`config.mk`:
```
export PLATFORM = asap7
export DESIGN_NAME = controleur_banc
export DESIGN_NICKNAME = d
export VERILOG_FILES = /design/src/rtl/controleur_banc.sv
export SDC_FILE = /design/constraint.sdc
export NUM_CORES = 1
export LEC_CHECK = 0
export BUFFER_PORTS_ARGS = -buffer_cell BUFx2_ASAP7_75t_R
export CAP_MARGIN = 20
export CORE_AREA = 1 1 11.2 11.4
export CORNER = BC
export DETAILED_ROUTE_END_ITERATION = 10
export DIE_AREA = 0 0 12.2 12.4
export PLACE_DENSITY = 0.93
export RECOVER_POWER = 100
export SYNTH_ARGS = -nofsm -noshare
export SYNTH_HDL_FRONTEND = slang
export SYNTH_SLANG_ARGS = --single-unit
export TNS_END_PERCENT = 50
```
`constraint.sdc`:
```
# times in ps, capacitances in fF
create_clock -name CLK -period 700 [get_ports CLK]
set_input_delay 70 -clock CLK [delete_from_list [all_inputs] [get_ports CLK]]
set_output_delay 70 -clock CLK [all_outputs]
set_load 3 [all_outputs]
```
`src/rtl/controleur_banc.sv`:
```
// controleur_banc: operand-fetch / write-back controller in front of banc_registre.
// Issues decoded instructions through a one-deep output register, tracks
// in-flight writes with a 16-bit scoreboard and forwards same-cycle write-back data.
module controleur_banc (
  input  logic       CLK,
  input  logic       RST,
  input  logic       IN_VALID,
  output logic       IN_READY,
  input  logic [3:0] IN_OP,
  input  logic       IN_WR,
  input  logic [3:0] IN_DST,
  input  logic       IN_UA,
  input  logic       IN_UB,
  input  logic [3:0] IN_SRA,
  input  logic [3:0] IN_SRB,
  output logic [3:0] aA,
  output logic [3:0] aB,
  input  logic [7:0] QA,
  input  logic [7:0] QB,
  output logic [3:0] aW,
  output logic       W,
  output logic [7:0] DATA,
  input  logic       WB_EN,
  input  logic [3:0] WB_ADDR,
  input  logic [7:0] WB_DATA,
  output logic       OUT_VALID,
  input  logic       OUT_READY,
  output logic [3:0] OUT_OP,
  output logic       OUT_WR,
  output logic [3:0] OUT_DST,
  output logic [7:0] OUT_VA,
  output logic [7:0] OUT_VB,
  output logic [4:0] PEND_CNT
);

  logic [15:0] pend_q, pend_d;
  logic [4:0]  pend_cnt_q, pend_cnt_d;
  logic        out_valid_q, out_valid_d;
  logic [3:0]  out_op_q, out_op_d;
  logic        out_wr_q, out_wr_d;
  logic [3:0]  out_dst_q, out_dst_d;
  logic [7:0]  out_va_q, out_va_d;
  logic [7:0]  out_vb_q, out_vb_d;

  logic fwd_a, fwd_b;
  logic haz_a, haz_b, haz_w;
  logic acc;
  logic clr_hit, set_new;

  // Register-file ports are pure pass-through; the file commits on the same edge that clears pend.
  assign aA   = IN_SRA;
  assign aB   = IN_SRB;
  assign aW   = WB_ADDR;
  assign W    = WB_EN;
  assign DATA = WB_DATA;

  // A write-back landing this cycle both supplies the operand and releases a RAW hazard.
  assign fwd_a = WB_EN && (WB_ADDR == IN_SRA);
  assign fwd_b = WB_EN && (WB_ADDR == IN_SRB);
  assign haz_a = IN_UA && pend_q[IN_SRA] && !fwd_a;
  assign haz_b = IN_UB && pend_q[IN_SRB] && !fwd_b;
  // Only one outstanding write per register, so a pending destination always stalls.
  assign haz_w = IN_WR && pend_q[IN_DST];

  assign IN_READY = !(haz_a || haz_b || haz_w) && (!out_valid_q || OUT_READY);
  assign acc      = IN_VALID && IN_READY;

  // Output register: load on accept, drop valid when drained, otherwise hold.
  always_comb begin
    out_valid_d = out_valid_q;
    out_op_d    = out_op_q;
    out_wr_d    = out_wr_q;
    out_dst_d   = out_dst_q;
    out_va_d    = out_va_q;
    out_vb_d    = out_vb_q;
    if (acc) begin
      out_valid_d = 1'b1;
      out_op_d    = IN_OP;
      out_wr_d    = IN_WR;
      out_dst_d   = IN_DST;
      out_va_d    = IN_UA ? (fwd_a ? WB_DATA : QA) : 8'h00;
      out_vb_d    = IN_UB ? (fwd_b ? WB_DATA : QB) : 8'h00;
    end else if (OUT_READY) begin
      out_valid_d = 1'b0;
    end
  end

  // Scoreboard: clear on write-back first, then set for the accepted writer so the set wins.
  always_comb begin
    pend_d  = pend_q;
    clr_hit = 1'b0;
    set_new = 1'b0;
    if (WB_EN) begin
      clr_hit         = pend_q[WB_ADDR];
      pend_d[WB_ADDR] = 1'b0;
    end
    if (acc && IN_WR) begin
      set_new        = !pend_d[IN_DST];
      pend_d[IN_DST] = 1'b1;
    end
    pend_cnt_d = pend_cnt_q + {4'b0000, set_new} - {4'b0000, clr_hit};
  end

  // State registers; reset drops the in-flight instruction and every pending write.
  always_ff @(posedge CLK or posedge RST) begin
    if (RST) begin
      pend_q      <= 16'h0000;
      pend_cnt_q  <= 5'd0;
      out_valid_q <= 1'b0;
      out_op_q    <= 4'h0;
      out_wr_q    <= 1'b0;
      out_dst_q   <= 4'h0;
      out_va_q    <= 8'h00;
      out_vb_q    <= 8'h00;
    end else begin
      pend_q      <= pend_d;
      pend_cnt_q  <= pend_cnt_d;
      out_valid_q <= out_valid_d;
      out_op_q    <= out_op_d;
      out_wr_q    <= out_wr_d;
      out_dst_q   <= out_dst_d;
      out_va_q    <= out_va_d;
      out_vb_q    <= out_vb_d;
    end
  end

  assign OUT_VALID = out_valid_q;
  assign OUT_OP    = out_op_q;
  assign OUT_WR    = out_wr_q;
  assign OUT_DST   = out_dst_q;
  assign OUT_VA    = out_va_q;
  assign OUT_VB    = out_vb_q;
  assign PEND_CNT  = pend_cnt_q;

endmodule

```
* After elaboration in Yosys (flattened, before gate mapping)
Index checks and enable logic that the tools add are counted.
** Cells by class
- $add $sub $neg :: 2
- $mul :: 0
- Div/mod/pow operators :: 0
- $lt $le $gt $ge :: 6
- Eq/ne operators :: 2
- Shift operators :: 0
- Mux-type cells :: 24
- Bitwise gates (word level) :: 3
- Reduce and logical (&&, ||, !) cells :: 21
** Operator list (number)
- $mux W16 :: 2
- $mux W8 :: 4
- $bmux W1 S4 :: 5
- $lt A4 B5 Y1 const B :: 4
- $and A16 B16 Y16 :: 1
- $not A16 Y16 :: 1
- $or A16 B16 Y16 :: 1
- $logic_and A1 B1 Y1 :: 12
- $mux W1 :: 11
- $demux W1 S4 :: 2
- $eq A4 B4 Y1 :: 2
- $ge A4 B1 Y1 const B :: 2
- $add A5 B1 Y5 :: 1
- $logic_not A1 Y1 :: 5
- $sub A5 B1 Y5 :: 1
- $logic_or A1 B1 Y1 :: 3
- $reduce_bool A2 Y1 :: 1
** Storage, ports and cells
- Flip-flop bits (word level) :: 47
- Latch bits :: 0
- Memory bits (writable) :: 0
- Memory bits (read-only) :: 0
- Bits of input ports :: 52
- Output and inout port bits :: 53
- Memories :: 0

* Longest topological paths before layout
Gate-level depths: netlist of run 1.
- Depth after elaboration :: 13
- Gate-level depth with buffers :: 13
- Depth with buffers taken out :: 11

* Worst setup path before layout of run 1
OpenSTA, ideal clock, no wires.
- Kind :: input-to-reg
- Start point :: input port IN_SRB[1]
- End point :: register pend_cnt_q[4] (netlist: PEND_CNT[4])
- Arrival :: 350.8 ps
- Setup slack :: 334.5 ps
- Cell stages on the path :: 13
- Buffers on the path :: 2
- Cell sequence :: BUFx4f INVx2 BUFx6f AO211x2 AO33x2 OA31x2 AND5x1 XNOR2x2 NOR2x1 FAx1 OR4x1 OA21x2 XNOR2x2
** On the way
- Word-level cells in the longest chain between the ends :: 13
** Ends and longest elaborated chain
- from (decl) :: RTL line 15 : input logic [3:0] IN_SRB,
- $bmux W1 S4 or $eq A4 B4 Y1 (tied branches) :: RTL line 61, 59
- $mux W1 (implied by the code) or $logic_and A1 B1 Y1 (tied branches) :: RTL line 61, 59
- $logic_and A1 B1 Y1 or $logic_not A1 Y1 (tied branches) :: RTL line 61 : assign haz_b = IN_UB && pend_q[IN_SRB] && !fwd_b;
- $logic_and A1 B1 Y1 (*) :: RTL line 61
- $logic_or A1 B1 Y1 (*) (2 in a row) :: RTL line 65 : assign IN_READY = !(haz_a || haz_b || haz_w) && (!out_valid_q || OUT_READY);
- $logic_not A1 Y1 (*) :: RTL line 65
- $logic_and A1 B1 Y1 (*) :: RTL line 65
- $logic_and A1 B1 Y1 (*) :: RTL line 66 : assign acc = IN_VALID && IN_READY;
- $logic_and A1 B1 Y1 (*) :: RTL line 97 : if (acc && IN_WR) begin
- $mux W1 (*) :: RTL line 97
- $add A5 B1 Y5 (*) :: RTL line 101 : pend_cnt_d = pend_cnt_q + {4'b0000, set_new} - {4'b0000, clr_hit};
- $sub A5 B1 Y5 (*) :: RTL line 101
- via pend_cnt_d[4] :: RTL line 37 : logic [4:0] pend_cnt_q, pend_cnt_d;
- to (signal assigned) :: RTL line 117 : pend_cnt_q <= pend_cnt_d;
- to (decl) :: RTL line 37
The timed path passes the listed nets; every way through them passes the cells marked *. The select of a mux whose other input is x is not followed.
A chain may end at the register's enable or synchronous reset.

* Worst setup path in the final report of run 1
- Start point :: input port WB_ADDR[1]
- End point :: output port IN_READY
** On the way
- Word-level cells in the longest chain between the ends :: 8
** Ends and longest elaborated chain
- from (decl) :: RTL line 24 : input logic [3:0] WB_ADDR,
- $eq A4 B4 Y1, on equally long branches :: RTL line 58, 59
- $logic_and A1 B1 Y1, on equally long branches :: RTL line 58, 59
- $logic_not A1 Y1, on equally long branches :: RTL line 60, 61
- $logic_and A1 B1 Y1, on equally long branches :: RTL line 60, 61
- $logic_or A1 B1 Y1 (*) (2 in a row) :: RTL line 65
- $logic_not A1 Y1 (*) :: RTL line 65
- $logic_and A1 B1 Y1 (*) :: RTL line 65
- to (decl) :: RTL line 8 : output logic IN_READY,
Mark *: on every way between the ends. The rest lies on a longest branch, timed or not.

==> flow_summary.yaml, run 1 <==
logic_synthesis:
  seq_area_frac_synth_pct: 31.8
  synth_top_area_share_pct: 31.8
  ys_types: 39
  synth.yosys.warnings: 1
  synth_seq_cells: 47
  syn_area_per_cell_sq_um: 0.128
  netlist_top_cells_area: "DFFASRHQNx1, OA21x2, NAND2x1, INVx1, OR3x1"
  synthCells: 439
  yosys.area.top_type: "DFFASRHQNx1"
  synthesis.area_sq_um: 56.1
timing:
  tns_ps: 0
  worstMarginPinSlew_ps: 165
  maxSlewHeadroom_pct: 48.5
  setup_viol: 0
  whs_ps: 49.7
  max_freq_mhz: 2400
  rsz0062_at_grt: "false"
  report.final.slew_viol_count: 0
  fin_crit_ps: 417
  hold_violations: 0
  final.period_utilization_pct: 59.5
  fin_skew_ps: 5.04
worst_setup_path:
  crit_type: "input pin to output pin"
  crit_path_end_kind: "output pin"
  arrival_ps: 347
  crit_required_ps: 630
  r2r_start: "pend_q[13]$_DFF_PP0_"
  rrSetupSlack_ps: 319
  r2r_end: "OUT_VA[3]$_DFFE_PP0P_"
  path_max_fanout: 27
  start_kind: "input pin"
  reg2reg_depth: 7
cells_and_area:
  drive_gt1_share_pct: 40.6
  final_cells: 628
  diodes: 0
  final_nets: 604
  syn_to_final_growth_pct: 14.4
power_and_ir_drop:
  switching_share_pct: 40.4
  pwr-share-comb_pct: 50.7
  p_leak_nw: 31.6
  pwr-share-seq_pct: 38.9
  vdd.ir_drop.worst_mv: 2.68
  p_per_area_mw_per_mm2: 7070
  switchingPower_w: 0.000183
  p_clk_share_pct: 10.4
  p_int_w: 0.000270
global_route:
  first_global_vias: 4208
  grt_util_m4_pct: 2.92
  use_m2_pct: 22.5
  overflow: 0
  grtUsagem3_pct: 22.8
  grt_usage_pct: 10.3
  grt_pass1_wl_um: 2020
  grt_max_degree: 48
  grt.busiest_layer: "M3"
routing:
  post-route-drc-count: 0
  firstDrtPassIters: 4
  first_iter_violations: 145
  wl_um: 1290
  via_per_inst: 7.08
  final_antenna_net_count: 0
  wl_per_cell_um: 2.05
  vias: 4449
cts:
  clock_latency_ps: 43
  cts-root-buf: "BUFx2"
  cts-htree-levels: 2
  cts_tree: "built"
  postCtsSetupBuffers: 0
  clk_pin_slew_ps: 33
  cts_buffers: 5
  holdBufCountCts: 0
  cts.path.max_buffers: 2
  ctsResizeCount: 0
  cts_sinks: 47
floorplanning:
  num_rows: 38
  ios: 105
  die_area_sq_um: 151
  die_width_um: 12.2
  core_sq_um: 104
  fp.dieH_um: 12.4
  start_util_pct: 53.8
worst_hold_path:
  holdCritPathClass: "input pin to register"
  hold_depth: 3
  holdPathEnd: "OUT_VALID$_DFFE_PP0P_"
  min-delay-start: "OUT_READY"
placed_design:
  gp_congestion: 0.557
  dp_hpwl_um: 1050
  placed_cells: 620
  port_buffers: 104
run:
  maxCapViolCount: 0
status:
  status: "complete, no violations"
[registers in the layout, summed over array words and instances, names as in the netlist]
register / count
PEND_CNT: 5
OUT_VB: 8
OUT_VALID: 1
OUT_WR: 1
OUT_VA: 8
OUT_DST: 4
pend_q: 16
OUT_OP: 4
[metrics by stage]
step / cell area (sq um) / util (%) / worst slack, ps / power [W]
final: 64.2 / 61.6 / 283 / 0.000454
after detailed placement: 63.7 / 61.2 / 286 / 0.000409
after CTS: 64.3 / 61.7 / 287 / 0.000454
after global routing: 64.2 / 61.6 / 275 / 0.000468
after global placement: 63.7 / 61.2 / 290 / 0.000404
after floorplan: 58.1 / - / 334 / 0.000358
[worst max-delay path by stage]
stage | start | slack [ps] | depth (start not counted) | end
after global routing | WB_ADDR[1] | 275 | 8 | IN_READY
after floorplan | IN_SRB[1] | 334 | 13 | PEND_CNT[4]$_DFF_PP0_
after CTS | WB_ADDR[1] | 287 | 8 | IN_READY
final | WB_ADDR[1] | 283 | 8 | IN_READY
after detailed placement | WB_ADDR[1] | 286 | 12 | PEND_CNT[4]$_DFF_PP0_
after global placement | WB_ADDR[1] | 290 | 8 | IN_READY
[synth_stat cells]
master and count:
AND2x2 24, AND2x4 1, AND3x1 12, AND4x1 3, AND5x1 1, AO211x2 8, AO21x1 20, AO22x1 17
AO31x2 1, AO32x1 4, AO33x2 3, AOI211x1 11, AOI21x1 13, AOI221x1 1, AOI22x1 1, BUFx2 31
BUFx3 2, BUFx4f 2, BUFx6f 11, DFFASRHQNx1 47, FAx1 1, INVx1 67, INVx2 1, NAND2x1 36
NAND3x1 1, NOR2x1 11, NOR2x2 1, OA211x2 18, OA21x2 31, OA31x2 1, OA33x2 4, OAI21x1 1
OR2x2 6, OR3x1 26, OR4x1 3, OR5x1 4, TIEHIx1 1, XNOR2x2 5, XOR2x2 8
[layer usage]
metal / vias up / wire (um)
M7: - / 0
M6: 0 / 0
M5: 0 / 37
M4: 51 / 185
M3: 386 / 661
M2: 2348 / 399
M1: 1664 / -
[cells by family after synthesis]
group,Yosys count,synth area share [%]
buffers and inverters,114,12.9
and+or+nand+nor,129,20.9
other,1,0.0780
adders and majority gates,1,0.364
AOI/OAI and AO/OA,134,30.2
DFF,47,31.8
xor gates and xnor gates,13,3.72
[power groups by stage]
| stage | logic, W | clock network (W) | registers [W] |
|---|---|---|---|
| CTS | 0.000231 | 0.0000475 | 0.000176 |
| global placement | 0.000227 | 0 | 0.000177 |
| finish | 0.000230 | 0.0000471 | 0.000176 |
| detailed placement | 0.000230 | 0 | 0.000179 |
| floorplan | 0.000187 | 0 | 0.000171 |
| global route | 0.000240 | 0.0000504 | 0.000178 |
[worst max-delay path, stage by stage]
cell    delay (ps)
BUFx2           34
XOR2x2          33
OR5x1           40
AND2x2          27
AND3x1          14
OR5x1           85
INVx1           17
BUFx2           20
[cell usage in the layout (no fill, tap or decap), drive strengths merged, types with 8 or more instances in the layout]
cell and instances:
AO211 8, NAND2 36, AO22 17, NOR2 12, AOI21 13, BUF 111, XOR2 8, TIEHI 47
OR3 26, OA21 31, AO21 20, INV 70, AND2 25, AOI211 11, AND3 12, DFFASRHQN 47
OA211 18
[area by class of cell]
type                    instances  area [sq um]
tie cells                      47          2.06
inverters                      68          2.99
fillers                       518          40.0
well taps                      76          2.22
clock buffers                   6         0.437
flip-flops and latches         47          17.8
clock inverters                 2         0.146
repair buffers                105          7.65
multi-input cells             277          30.8
Note: power is estimated with default switching activity, not from simulation.
==> inputs of run 2 (changes only) <==
CORE_AREA = 1 1 11.7 11.9   (was 1 1 11.2 11.4)
DIE_AREA = 0 0 12.7 12.9   (was 0 0 12.2 12.4)
PLACE_DENSITY = 0.89   (was 0.93)
clock period = 380 ps   (was 700 ps; I/O delays follow)
==> run 2 against run 1 <==
  * Worst setup slack got worse by 240 ps
  * Via count rose by 1.1%
  * Cell area grew 1.3%
  * Critical path depth did not move
  * Clock skew is 1.7 ps lower
  * Die area rose by 8.3%
  * Largest power group unchanged
==> flow_summary.yaml, run 2 (synthesized netlist as in run 1, its figures left out) <==
cts:
  holdBufCountCts: 0
  cts.path.max_buffers: 2
  clock_latency_ps: 44
  clk_pin_slew_ps: 24
  cts-htree-levels: 2
  cts_buffers: 5
  postCtsSetupBuffers: 0
  ctsResizeCount: 0
  cts-root-buf: "BUFx4"
  cts_sinks: 47
  cts_tree: "built"
routing:
  first_iter_violations: 90
  final_antenna_net_count: 0
  wl_per_cell_um: 2.07
  via_per_inst: 7.08
  wl_um: 1320
  post-route-drc-count: 0
  vias: 4496
  firstDrtPassIters: 4
cells_and_area:
  final_common_cell: "BUFx2"
  largest_register_ffs: 16
  final_cell_mix: "BUFx2, INVx1, DFFASRHQNx1, TIEHIx1, NAND2x1"
  syn_to_final_growth_pct: 15.9
  diodes: 0
  drive_gt1_share_pct: 40.9
  final_nets: 607
  top_register: "pend_q"
floorplanning:
  die_width_um: 12.7
  num_rows: 40
  ios: 105
  fp.dieH_um: 12.9
  die_area_sq_um: 164
  start_util_pct: 48.8
  core_sq_um: 115
timing:
  report.final.slew_viol_count: 0
  hold_violations: 0
  rsz0062_at_grt: "false"
  max_freq_mhz: 2990
  final.period_utilization_pct: 88.1
  setup_viol: 0
  fin_ws_ps: 45.4
  worstMarginPinSlew_ps: 158
  tns_ps: 0
  fin_crit_ps: 335
  maxSlewHeadroom_pct: 50.5
  fin_skew_ps: 3.35
placed_design:
  pre_cts_ws_ps: 31.0
  dp_hpwl_um: 1050
  gp_congestion: 0.562
  port_buffers: 104
global_route:
  grt.busiest_layer: "M3"
  first_global_vias: 4176
  grt_pass1_wl_um: 2050
  grt_max_degree: 48
  use_m2_pct: 20.9
  grt_usage_pct: 9.57
  grt_util_m4_pct: 2.55
  grtUsagem3_pct: 21.4
  overflow: 0
status:
  status: "complete, no violations"
worst_setup_path:
  path_max_fanout: 27
  start_kind: "register"
  crit_path_end_kind: "register"
  crit_type: "register to register"
  crit_required_ps: 412
  arrival_ps: 366
power_and_ir_drop:
  p_leak_nw: 32.1
  vdd.ir_drop.worst_mv: 6.30
  p_per_area_mw_per_mm2: 13200
run:
  maxCapViolCount: 0
worst_hold_path:
  holdCritPathClass: "input pin to register"
## run 2: path summary, 6_finish.rpt
| kind | from | end | slack [ps] | cells past startpoint |
|---|---|---|---|---|
| setup / recovery | pend_q[13]$_DFF_PP0_ | OUT_VA[4]$_DFFE_PP0P_ | 45 | 8 |
| hold reg to reg | OUT_VB[5]$_DFFE_PP0P_ | OUT_VB[5]$_DFFE_PP0P_ | 49 | 2 |
| min in group asynchronous | RST | pend_q[1]$_DFF_PP0_ | 33 | 3 |
| max in group asynchronous | RST | PEND_CNT[1]$_DFF_PP0_ | 310 | 3 |
| hold / removal | OUT_READY | OUT_VALID$_DFFE_PP0P_ | 17 | 3 |
| setup reg to reg | pend_q[13]$_DFF_PP0_ | OUT_VA[4]$_DFFE_PP0P_ | 45 | 8 |
## run 2: stage by stage
stage / cell area [sq um] / util [%] / hold slack, ps / total power [W] / instances
finish: 65.0 / 56.6 / 17.5 / 0.000858 / 635
global route: 65.0 / 56.6 / 17.3 / 0.000885 / 635
global placement: 64.1 / 55.8 / 48.7 / 0.000748 / 627
CTS: 65.1 / 56.6 / 16.8 / 0.000859 / 635
floorplan: 58.1 / - / 49.6 / 0.000660 / 485
detailed placement: 64.1 / 55.8 / 48.7 / 0.000756 / 627
## run 2: area by class of cell
type                            instances  area (sq um)
Sequential cell                        47          17.8
Timing Repair Buffer                  108          7.90
Tap cell                               80          2.33
Fill cell                             579          49.9
Clock buffer                            5         0.510
Clock inverter                          3         0.481
Tie cell                               47          2.06
Multi-Input combinational cell        277          30.9
Inverter                               68          2.99
## run 2: power breakdown
part,switching [W],total (W),internal [W],leakage [nW]
clock,0.0000685,0.000106,0.0000377,0.589
combinational,0.000216,0.000427,0.000211,26.0
sequential,0.0000619,0.000325,0.000263,5.50
total,0.000346,0.000858,0.000512,32.1
## run 2: metal layers
layer	vias to the layer above	wire length, um	part of all wire (%)
M7	-	0	0
M5	0	33	2.5
M4	57	164	12
M6	0	0	0
M2	2405	440	33
M3	364	677	51
M1	1670	-	-
## run 2: critical path: stages (launching register included)
cell	delay, ps
DFFASRHQNx1	68
NAND2x1	9
OA211x2	29
OA33x2	29
AND3x1	16
OR5x1	32
BUFx3	30
NOR2x1	68
OA21x2	32
==> inputs of run 3 (changes only) <==
--- a/constraint.sdc
+++ b/constraint.sdc
@@ -4,2 +4,2 @@
 set_output_delay 38 -clock CLK [all_outputs]
-set_load 3 [all_outputs]
+set_load 10 [all_outputs]
==> run 3 against run 2 <==
  * Sequential share of layout area unchanged
  * Critical path depth down 1
  * Flip-flop and latch count unchanged
  * Clock-buffer cell count unchanged
  * Die area unchanged
  * Non-clock buffer count unchanged
  * Critical endpoint is now OUT_VA[3]$_DFFE_PP0P_
==> flow_summary.yaml, run 3 (synthesized netlist as in run 1, its figures left out) <==
cells_and_area:
  syn_to_final_growth_pct: 15.9
  register_area_sq_um: 17.8
  diodes: 0
  final_common_cell: "BUFx2"
  largest_register_ffs: 16
  final_cells: 635
  multi_input_area_sq_um: 30.9
  top_register: "pend_q"
  fillers: 573
  final_nets: 607
  drive_gt1_share_pct: 40.9
  final_cell_mix: "BUFx2, INVx1, DFFASRHQNx1, TIEHIx1, NAND2x1"
  design_area_sq_um: 65.0
floorplanning:
  ios: 105
  start_util_pct: 48.8
  core_sq_um: 115
  fp.dieH_um: 12.9
  num_rows: 40
  die_width_um: 12.7
  die_area_sq_um: 164
cts:
  postCtsSetupBuffers: 0
  cts-root-buf: "BUFx4"
  cts-htree-levels: 2
  cts_buffers: 5
  cts.path.max_buffers: 2
  clock_latency_ps: 44
  ctsResizeCount: 0
  clk_pin_slew_ps: 22
  cts_tree: "built"
  cts_sinks: 47
  holdBufCountCts: 0
worst_setup_path:
  start_kind: "register"
  path_depth: 7
  r2r_end: "OUT_VA[3]$_DFFE_PP0P_"
  crit_buf_inv: 0
  arrival_ps: 375
  path_cells: "NAND2x1 -> OA211x2 -> OA33x2 -> AND3x1 -> OR5x1 -> NOR2x1 -> OA21x2"
  crit_type: "register to register"
  r2r_start: "pend_q[13]$_DFF_PP0_"
  path_max_fanout: 26
  critPathMaxStageDelay_ps: 79
  path_delay_family: "simple AND/OR/NAND/NOR gates"
  slowest_stage: "NOR2x1"
  crit_required_ps: 411
  critPathCapture: "OUT_VA[3]$_DFFE_PP0P_"
  rrSetupSlack_ps: 36
  crit_start: "pend_q[13]$_DFF_PP0_"
  crit_path_end_kind: "register"
  reg2reg_depth: 7
global_route:
  overflow: 0
  grt_max_degree: 48
  grt_pass1_wl_um: 2060
  grt_usage_pct: 9.56
  first_global_vias: 4158
routing:
  first_iter_violations: 207
  vias: 4534
  post-route-drc-count: 0
  firstDrtPassIters: 3
  final_antenna_net_count: 0
  wl_um: 1320
  via_per_inst: 7.14
  wl_per_cell_um: 2.08
power_and_ir_drop:
  vdd.ir_drop.worst_mv: 7.10
  p_leak_nw: 32.1
  total_power_w: 0.00100
  p_per_area_mw_per_mm2: 15400
timing:
  fin_skew_ps: 3.40
  tns_ps: 0
  setup_viol: 0
  fin_crit_ps: 344
  maxSlewHeadroom_pct: 48.0
  rsz0062_at_grt: "false"
  report.final.slew_viol_count: 0
  max_freq_mhz: 2910
  fin_ws_ps: 36.2
  final.period_utilization_pct: 90.5
  worstMarginPinSlew_ps: 166
  hold_violations: 0
worst_hold_path:
  hold_depth: 3
  min-delay-start: "OUT_READY"
  holdCritPathClass: "input pin to register"
placed_design:
  placed_area_sq_um: 64.1
  placed_cells: 627
  dp_hpwl_um: 1040
  port_buffers: 104
  pre_cts_ws_ps: 32.6
  gp_congestion: 0.554
status:
  status: "complete, no violations"
run:
  maxCapViolCount: 0
-- run 3: cell counts in the layout (fill, tap and decap cells not counted) --
No cell type changed its count.
-- run 3: how the worst min path moves through the flow --
stage	to	slack [ps]
3_3_place_gp	OUT_VA[1]$_DFFE_PP0P_	49
5_1_grt	OUT_VALID$_DFFE_PP0P_	17
4_1_cts	OUT_VALID$_DFFE_PP0P_	17
3_5_place_dp	OUT_VB[7]$_DFFE_PP0P_	49
2_1_floorplan	OUT_VALID$_DFFE_PP0P_	50
6_report	OUT_VALID$_DFFE_PP0P_	17
-- run 3: routing by layer --
| layer | part of all wire, % | routed length [um] | global-route usage (%) |
|---|---|---|---|
| M2 | 33 | 435 | 20.9 |
| M3 | 51 | 676 | 20.5 |
| M4 | 13 | 168 | 3.20 |
| M5 | 2.9 | 38 | 1.77 |
| M6 | 0 | 0 | 0 |
| M7 | 0 | 0 | 0 |
-- run 3: layout make-up --
type	instances	area share [%]
clock buffers	5	0.785
clock inverters	3	0.740
repair buffers	108	12.2
inverters	68	4.60
flip-flops and latches	47	27.4
well taps	80	3.59
tie cells	47	3.16
multi-input cells	277	47.5
-- run 3: worst reg2reg max path: stages (launching register included) --
cell	delay [ps]
DFFASRHQNx1	67
NAND2x1	11
OA211x2	29
OA33x2	29
AND3x1	16
OR5x1	64
NOR2x1	80
OA21x2	35
-- run 3: per-stage QoR --
step / hold WS (ps) / utilization [%]
final: 16.7 / 56.6
after CTS: 16.6 / 56.6
after global placement: 48.7 / 55.8
after global routing: 16.7 / 56.6
after detailed placement: 48.8 / 55.8
after floorplan: 49.6 / -
-- run 3: power breakdown --
group | leakage (nW) | internal [W] | switching [W]
logic | 26.0 | 0.000213 | 0.000358
registers | 5.50 | 0.000263 | 0.0000607
clock network | 0.589 | 0.0000375 | 0.0000677
total | 32.1 | 0.000514 | 0.000487
